[src/rtl/aes_type_pkg.sv]
// Shared AES key-schedule types: key length encoding, FSM states,
// Nk/Nr lookups and the round-constant table.
package aes_type_pkg;

   typedef enum logic [1:0] {
      KEY_128  = 2'b00,
      KEY_192  = 2'b01,
      KEY_256  = 2'b10,
      KEY_RSVD = 2'b11
   } key_len_e;

   typedef enum logic [1:0] {
      ST_IDLE,
      ST_GEN,
      ST_HOLD
   } ks_state_e;

   // Rcon[1..10] high bytes; entry k holds Rcon[k+1]
   localparam logic [7:0] RCON [10] = '{
      8'h01, 8'h02, 8'h04, 8'h08, 8'h10,
      8'h20, 8'h40, 8'h80, 8'h1b, 8'h36
   };

   // Key length in 32-bit words (0 for the reserved encoding)
   function automatic logic [3:0] nk_of(key_len_e len);
      case (len)
         KEY_128: return 4'd4;
         KEY_192: return 4'd6;
         KEY_256: return 4'd8;
         default: return 4'd0;
      endcase
   endfunction

   // Number of rounds (0 for the reserved encoding)
   function automatic logic [3:0] nr_of(key_len_e len);
      case (len)
         KEY_128: return 4'd10;
         KEY_192: return 4'd12;
         KEY_256: return 4'd14;
         default: return 4'd0;
      endcase
   endfunction

   // Rcon[idx] for idx in 1..10, zero elsewhere
   function automatic logic [7:0] rcon_of(logic [3:0] idx);
      logic [3:0] k;
      if (idx == 4'd0 || idx > 4'd10) return 8'h00;
      k = idx - 4'd1;
      return RCON[k];
   endfunction

endpackage

[src/rtl/aes_sub_word.sv]
// SubWord: four parallel AES S-box lookups, purely combinational.
// The S-box is computed as GF(2^8) inversion followed by the affine map.
module aes_sub_word (
   input  logic [31:0] word_i,
   output logic [31:0] word_o
);

   function automatic logic [7:0] xtime(logic [7:0] a);
      return {a[6:0], 1'b0} ^ (a[7] ? 8'h1b : 8'h00);
   endfunction

   function automatic logic [7:0] gf_mul(logic [7:0] a, logic [7:0] b);
      logic [7:0] p;
      logic [7:0] x;
      p = '0;
      x = a;
      for (int unsigned i = 0; i < 8; i++) begin
         if (b[i]) p = p ^ x;
         x = xtime(x);
      end
      return p;
   endfunction

   // a^254 == a^-1 (and maps 0 to 0)
   function automatic logic [7:0] gf_inv(logic [7:0] a);
      logic [7:0] x2, x3, x6, x12, x15, x30, x60, x120, x240, x252;
      x2   = gf_mul(a, a);
      x3   = gf_mul(x2, a);
      x6   = gf_mul(x3, x3);
      x12  = gf_mul(x6, x6);
      x15  = gf_mul(x12, x3);
      x30  = gf_mul(x15, x15);
      x60  = gf_mul(x30, x30);
      x120 = gf_mul(x60, x60);
      x240 = gf_mul(x120, x120);
      x252 = gf_mul(x240, x12);
      return gf_mul(x252, x2);
   endfunction

   function automatic logic [7:0] sbox(logic [7:0] a);
      logic [7:0] v;
      v = gf_inv(a);
      return v ^ {v[6:0], v[7]} ^ {v[5:0], v[7:6]} ^ {v[4:0], v[7:5]}
               ^ {v[3:0], v[7:4]} ^ 8'h63;
   endfunction

   // Byte-wise substitution of the input word
   always_comb begin
      word_o = '0;
      for (int unsigned b = 0; b < 4; b++) begin
         word_o[8*b +: 8] = sbox(word_i[8*b +: 8]);
      end
   end

endmodule

[src/rtl/aes_key_schedule.sv]
// AES key expansion (128/192/256) producing one 32-bit word per cycle and
// presenting each 128-bit round key with a valid/ready handshake.
module aes_key_schedule
   import aes_type_pkg::*;
#(
   parameter int unsigned MAX_KEY_BITS = 256
) (
   input  logic                    clk_i,
   input  logic                    rst_n_i,
   input  logic [MAX_KEY_BITS-1:0] key_i,
   input  logic [1:0]              key_len_i,
   input  logic                    start_i,
   input  logic                    key_ready_i,
   output logic [127:0]            key_o,
   output logic                    key_valid_o,
   output logic [3:0]              round_o,
   output logic                    last_o,
   output logic                    busy_o,
   output logic                    err_o
);

   ks_state_e    state_q, state_d;
   logic [31:0]  win_q [8];
   logic [31:0]  asm_q [3];
   logic [1:0]   asm_cnt_q;
   logic [5:0]   word_cnt_q;
   logic [2:0]   pos_q;
   logic [3:0]   rcon_idx_q;
   logic [3:0]   nk_q, nr_q, round_q;
   logic [127:0] key_q;
   logic         err_q;

   key_len_e     len_req;
   logic [3:0]   nk_req, nr_req;
   logic         start_ok;
   logic [255:0] key_pad;
   logic [31:0]  load_win [8];

   logic [2:0]   oldest_idx;
   logic [31:0]  prev_w, old_w, sub_in, sub_out, temp_w, new_w;

   assign key_pad = 256'(key_i) << (256 - MAX_KEY_BITS);

   // Decode the requested key length and check it against the build width
   always_comb begin
      len_req  = key_len_e'(key_len_i);
      nk_req   = nk_of(len_req);
      nr_req   = nr_of(len_req);
      start_ok = (len_req != KEY_RSVD) && ({nk_req, 5'd0} <= 9'(MAX_KEY_BITS));
   end

   // Window preload: key word j sits at slot Nk-1-j, so the first Nk cycles
   // simply rotate the oldest slot back in and emit the key words in order.
   always_comb begin
      for (int unsigned j = 0; j < 8; j++) load_win[j] = '0;
      for (int unsigned j = 0; j < 8; j++) begin
         if (j < 32'(nk_req)) begin
            load_win[3'(32'(nk_req) - 32'd1 - j)] = key_pad[255-32*j -: 32];
         end
      end
   end

   // SubWord input: rotated for the i mod Nk == 0 case, plain otherwise
   always_comb begin
      prev_w = win_q[0];
      sub_in = (pos_q == 3'd0) ? {prev_w[23:0], prev_w[31:24]} : prev_w;
   end

   aes_sub_word u_sub_word (
      .word_i (sub_in),
      .word_o (sub_out)
   );

   // Next schedule word: w[i] = w[i-Nk] ^ temp, or the raw key word for i < Nk
   always_comb begin
      oldest_idx = nk_q[2:0] - 3'd1;
      old_w      = win_q[oldest_idx];
      temp_w     = win_q[0];
      if (pos_q == 3'd0) begin
         temp_w = sub_out ^ {rcon_of(rcon_idx_q), 24'h000000};
      end else if (nk_q == 4'd8 && pos_q == 3'd4) begin
         temp_w = sub_out;
      end
      new_w = (word_cnt_q < {2'b00, nk_q}) ? old_w : (old_w ^ temp_w);
   end

   // FSM state register
   always_ff @(posedge clk_i or negedge rst_n_i) begin
      if (!rst_n_i) state_q <= ST_IDLE;
      else          state_q <= state_d;
   end

   // FSM next state; a start always wins over a same-edge transfer
   always_comb begin
      state_d = state_q;
      if (start_i) begin
         state_d = start_ok ? ST_GEN : ST_IDLE;
      end else begin
         case (state_q)
            ST_GEN:  if (asm_cnt_q == 2'd3) state_d = ST_HOLD;
            ST_HOLD: if (key_ready_i) state_d = (round_q == nr_q) ? ST_IDLE : ST_GEN;
            default: state_d = ST_IDLE;
         endcase
      end
   end

   // Datapath: key load, word generation/window shift, assembly, round count
   always_ff @(posedge clk_i or negedge rst_n_i) begin
      if (!rst_n_i) begin
         for (int unsigned j = 0; j < 8; j++) win_q[j] <= '0;
         for (int unsigned j = 0; j < 3; j++) asm_q[j] <= '0;
         asm_cnt_q  <= '0;
         word_cnt_q <= '0;
         pos_q      <= '0;
         rcon_idx_q <= '0;
         nk_q       <= '0;
         nr_q       <= '0;
         round_q    <= '0;
         key_q      <= '0;
         err_q      <= 1'b0;
      end else begin
         err_q <= 1'b0;
         if (start_i) begin
            if (start_ok) begin
               for (int unsigned j = 0; j < 8; j++) win_q[j] <= load_win[j];
               nk_q       <= nk_req;
               nr_q       <= nr_req;
               word_cnt_q <= '0;
               pos_q      <= '0;
               rcon_idx_q <= '0;
               asm_cnt_q  <= '0;
               round_q    <= '0;
            end else begin
               err_q <= 1'b1;
            end
         end else if (state_q == ST_GEN) begin
            win_q[0] <= new_w;
            for (int unsigned j = 1; j < 8; j++) win_q[j] <= win_q[j-1];
            word_cnt_q <= word_cnt_q + 6'd1;
            if (pos_q == oldest_idx) begin
               pos_q      <= '0;
               rcon_idx_q <= rcon_idx_q + 4'd1;
            end else begin
               pos_q <= pos_q + 3'd1;
            end
            asm_cnt_q <= asm_cnt_q + 2'd1;
            if (asm_cnt_q == 2'd3) key_q <= {asm_q[0], asm_q[1], asm_q[2], new_w};
            else                   asm_q[asm_cnt_q] <= new_w;
         end else if (state_q == ST_HOLD && key_ready_i && round_q != nr_q) begin
            round_q <= round_q + 4'd1;
         end
      end
   end

   assign key_o       = key_q;
   assign key_valid_o = (state_q == ST_HOLD);
   assign round_o     = round_q;
   assign last_o      = (state_q == ST_HOLD) && (round_q == nr_q);
   assign busy_o      = (state_q != ST_IDLE);
   assign err_o       = err_q;

endmodule

[config.mk]
export PLATFORM = asap7
export DESIGN_NAME = aes_key_schedule
export DESIGN_NICKNAME = d
export VERILOG_FILES = /design/src/rtl/aes_type_pkg.sv /design/src/rtl/aes_sub_word.sv /design/src/rtl/aes_key_schedule.sv
export SDC_FILE = /design/constraint.sdc
export NUM_CORES = 2
export LEC_CHECK = 0
export BUFFER_PORTS_ARGS = -buffer_cell BUFx3_ASAP7_75t_R
export CAP_MARGIN = 40
export CORE_MARGIN = 1.2
export CORE_UTILIZATION = 35
export CORNER = WC
export CTS_CLUSTER_DIAMETER = 15
export DETAILED_ROUTE_END_ITERATION = 7
export HOLD_SLACK_MARGIN = 6.0
export PLACE_DENSITY = 0.6
export SYNTH_ARGS = -nofsm -noshare
export SYNTH_HDL_FRONTEND = slang
export SYNTH_HIERARCHICAL = 1
export SYNTH_MINIMUM_KEEP_SIZE = 0
export SYNTH_SLANG_ARGS = --single-unit
[constraint.sdc]
# times in ps, capacitances in fF
create_clock -name clk_i -period 3770 [get_ports clk_i]
set_clock_uncertainty 20 [all_clocks]
set_input_delay 1131 -clock clk_i [delete_from_list [all_inputs] [get_ports clk_i]]
set_output_delay 1131 -clock clk_i [all_outputs]
set_load 1 [all_outputs]
==> results.sh <==
export IMPL_port_buffers=397
export IMPL_slew_viol_final=9
export IMPL_worstPathArrival_ps=3771
export IMPL_worstHoldPathType="reg -> reg"
export IMPL_fp_row_count=209
export IMPL_drc=0
export IMPL_max_stage_delay_ps=124
export IMPL_ys_ff_latch=508
export IMPL_status="complete, but fails checks"
export IMPL_drive_gt1_share_pct=48.16
export IMPL_postSynthCellCount=9006
export IMPL_final_cell_mix="XNOR2x2 (1454), AND2x2 (1012), AO21x1 (838)"
export IMPL_cp_end_kind="register"
export IMPL_pin_count=398
export IMPL_ys_flop_type="DFFASRHQNx1"
export IMPL_synth_cell_area_um2=1128
export IMPL_maxSlewHeadroom_pct=-0.4299
export IMPL_clock_path_buffers=3
export IMPL_max_cap_viol_count=0
export IMPL_grtUsageTotal_pct=10.11
export IMPL_ant_nets=0
export IMPL_drt_iter0_drc=2398
export IMPL_critPathKind="reg -> reg"
export IMPL_netlist_top_cells_area="XNOR2x2 (21%), DFFASRHQNx1 (17%), AND2x2 (7.9%)"
export IMPL_wl_m3_um=15380
export IMPL_synth_compound_area_share_pct=25.66
export IMPL_min_period_ps=3703
export IMPL_hold_viol=0
export IMPL_cts_tree="done"
export IMPL_drt_total_wl_um=31040
export IMPL_violations="max-slew violations"
export IMPL_synth_comb_area_leader="XOR/XNOR gates"
export IMPL_htree_levels=1
export IMPL_critPathLaunchType="register"
export IMPL_tns_ps=0
export IMPL_wire_per_inst_um=3.008
export IMPL_die_w_um=59.18
export IMPL_synthSimpleGateAreaFrac_pct=22.81
export IMPL_synth_top_area_share_pct=20.67
export IMPL_gp_congestion=0.6142
export IMPL_crit_top_cell="XNOR2x2"
export IMPL_ctsHoldBuffers=0
export IMPL_synthAdderAreaFrac_pct=0.03489
export IMPL_diodes=0
export IMPL_rsz0062_at_grt="true"
export IMPL_chipHeight_um=59.18
export IMPL_ys_types=64
export IMPL_cts_buffers=30
export IMPL_syn_to_final_growth_pct=6.114
export IMPL_grt_ovfl_total=0
export IMPL_via_per_inst=8.356
export IMPL_die_area_um2=3502
export IMPL_grt_max_degree=142
export IMPL_hpwlAfterDp_um=23860
export IMPL_synth_top_cell_by_area="XNOR2x2"
export IMPL_nets=9931
export IMPL_coreArea_um2=3200
export IMPL_setup_violations=0
export IMPL_cts_sinks=508
export IMPL_cts_root_buf="BUFx16f"
export IMPL_drtPass1Iterations=6
export IMPL_final_common_cell="XNOR2x2"
export IMPL_async_flop_share_pct=100.0
export IMPL_vias=86240
export IMPL_clock_fmax_ghz=0.2700
export IMPL_syn_area_per_cell_um2=0.1253
export IMPL_start_util_pct=35.26
export IMPL_clock_latency_ps=129
export IMPL_yosysSeqAreaShare_pct=17.07
export IMPL_slowest_stage="DFFASRHQNx1"
export IMPL_crit_path_max_fanout=31
export IMPL_period_share_pct=98.23
export IMPL_m2_length_um=11730
export IMPL_grt_pass1_wl_um=45220
export IMPL_yosysWarningCount=33
export IMPL_synth_xor_area_share_pct=27.64
export IMPL_grt_pass1_vias=74690
export IMPL_wl_m4_um=3502
export IMPL_worst_slew_pin_slew_ps=321.4
export IMPL_clkTransAtPathRegs_ps=24
export IMPL_worstPathRequired_ps=3838
==> layer usage <==
metal	track usage [%]	vias up
M5	0.9185	8
M4	2.542	352
M7	0	-
M3	21.02	5864
M6	0.02108	2
M2	24.42	48760
M1	-	31260
==> flip-flops by register name, indices dropped and copies added, names as in the netlist <==
register    count
round_o         4
asm_cnt_q       2
key_o         128
state_q         2
nr_q            3
nk_q            3
asm_q          96
rcon_idx_q      4
err_o           1
word_cnt_q      6
win_q         224
pos_q           3
prev_w         32
==> worst max-delay path: cells and delay by family (launching register included) <==
family / cells / cell delay, ps
AND/OR/NAND/NOR: 20 / 883
buffers and inverters: 6 / 322
XOR/XNOR: 30 / 1806
flip-flops: 1 / 124
AO/OA/AOI/OAI: 11 / 477
==> kinds of logic after synthesis <==
logic type,after synthesis
DFF,508
other,1
AOI/OAI and AO/OA,2569
and+or+nand+nor,2802
adders and majority gates,3
xor gates and xnor gates,1927
buffers and inverters,1196
==> area by class of cell <==
class                      count  area, um^2
fill                       15260        2002
multi-input combinational   7304       859.8
sequential                   508       192.6
timing repair buffer         714       60.92
inverter                     603       26.77
tie                          508       22.22
tap                          629       18.34
clock buffer                  39       14.13
clock inverter                16       2.522
==> timing repair <==
action | CTS | global route
gates resized for setup | 0 | 36
setup buffers | 0 | 54
setup endpoints to repair | 0 | 135
==> metrics by stage <==
step | area (um^2) | worst slack (ps) | hold slack [ps] | utilization, % | cells
3_3_place_gp | 1175 | 45.97 | 61.91 | 36.73 | 10210
4_1_cts | 1192 | 14.42 | 62.34 | 37.25 | 10260
2_1_floorplan | 1150 | 312.5 | 59.15 | - | 9513
3_5_place_dp | 1175 | 27.37 | 62.42 | 36.73 | 10210
5_1_grt | 1197 | -14.01 | 65.28 | 37.42 | 10320
6_report | 1197 | 66.58 | 61.99 | 37.42 | 10320
==> synth_stat cells (17+ instances only) <==
master / n
AND2x2: 1013
AND3x1: 335
AND4x1: 59
AO211x2: 28
AO21x1: 840
AO21x2: 26
AO221x1: 246
AO22x1: 62
AO32x1: 55
AOI211x1: 40
AOI21x1: 172
AOI22x1: 27
BUFx2: 468
BUFx3: 45
BUFx6f: 32
BUFx8: 30
DFFASRHQNx1: 508
INVx1: 595
NAND2x1: 618
NAND3x1: 63
NOR2x1: 250
NOR3x1: 49
OA211x2: 458
OA21x2: 417
OA31x2: 25
OAI21x1: 108
OAI22x1: 17
OR2x2: 77
OR3x1: 224
OR4x1: 50
XNOR2x1: 181
XNOR2x2: 1454
XOR2x2: 281
==> final timing paths <==
| kind | start | to | slack [ps] | cells after the start |
|---|---|---|---|---|
| setup / recovery | pos_q[0] | asm_q[31] | 67 | 67 |
| hold / removal | win_q[60] | win_q[60] | 62 | 1 |
| setup reg to reg | pos_q[0] | asm_q[31] | 67 | 67 |
| hold reg to reg | win_q[60] | win_q[60] | 62 | 1 |
| max in group asynchronous | rst_n_i | win_q[55] | 2145 | 4 |
| min in group asynchronous | rst_n_i | win_q[69] | 986 | 1 |
Power is left out: the tool's default activity adds up to more than one toggle a clock period on the data nets, which glitch-free logic cannot reach.
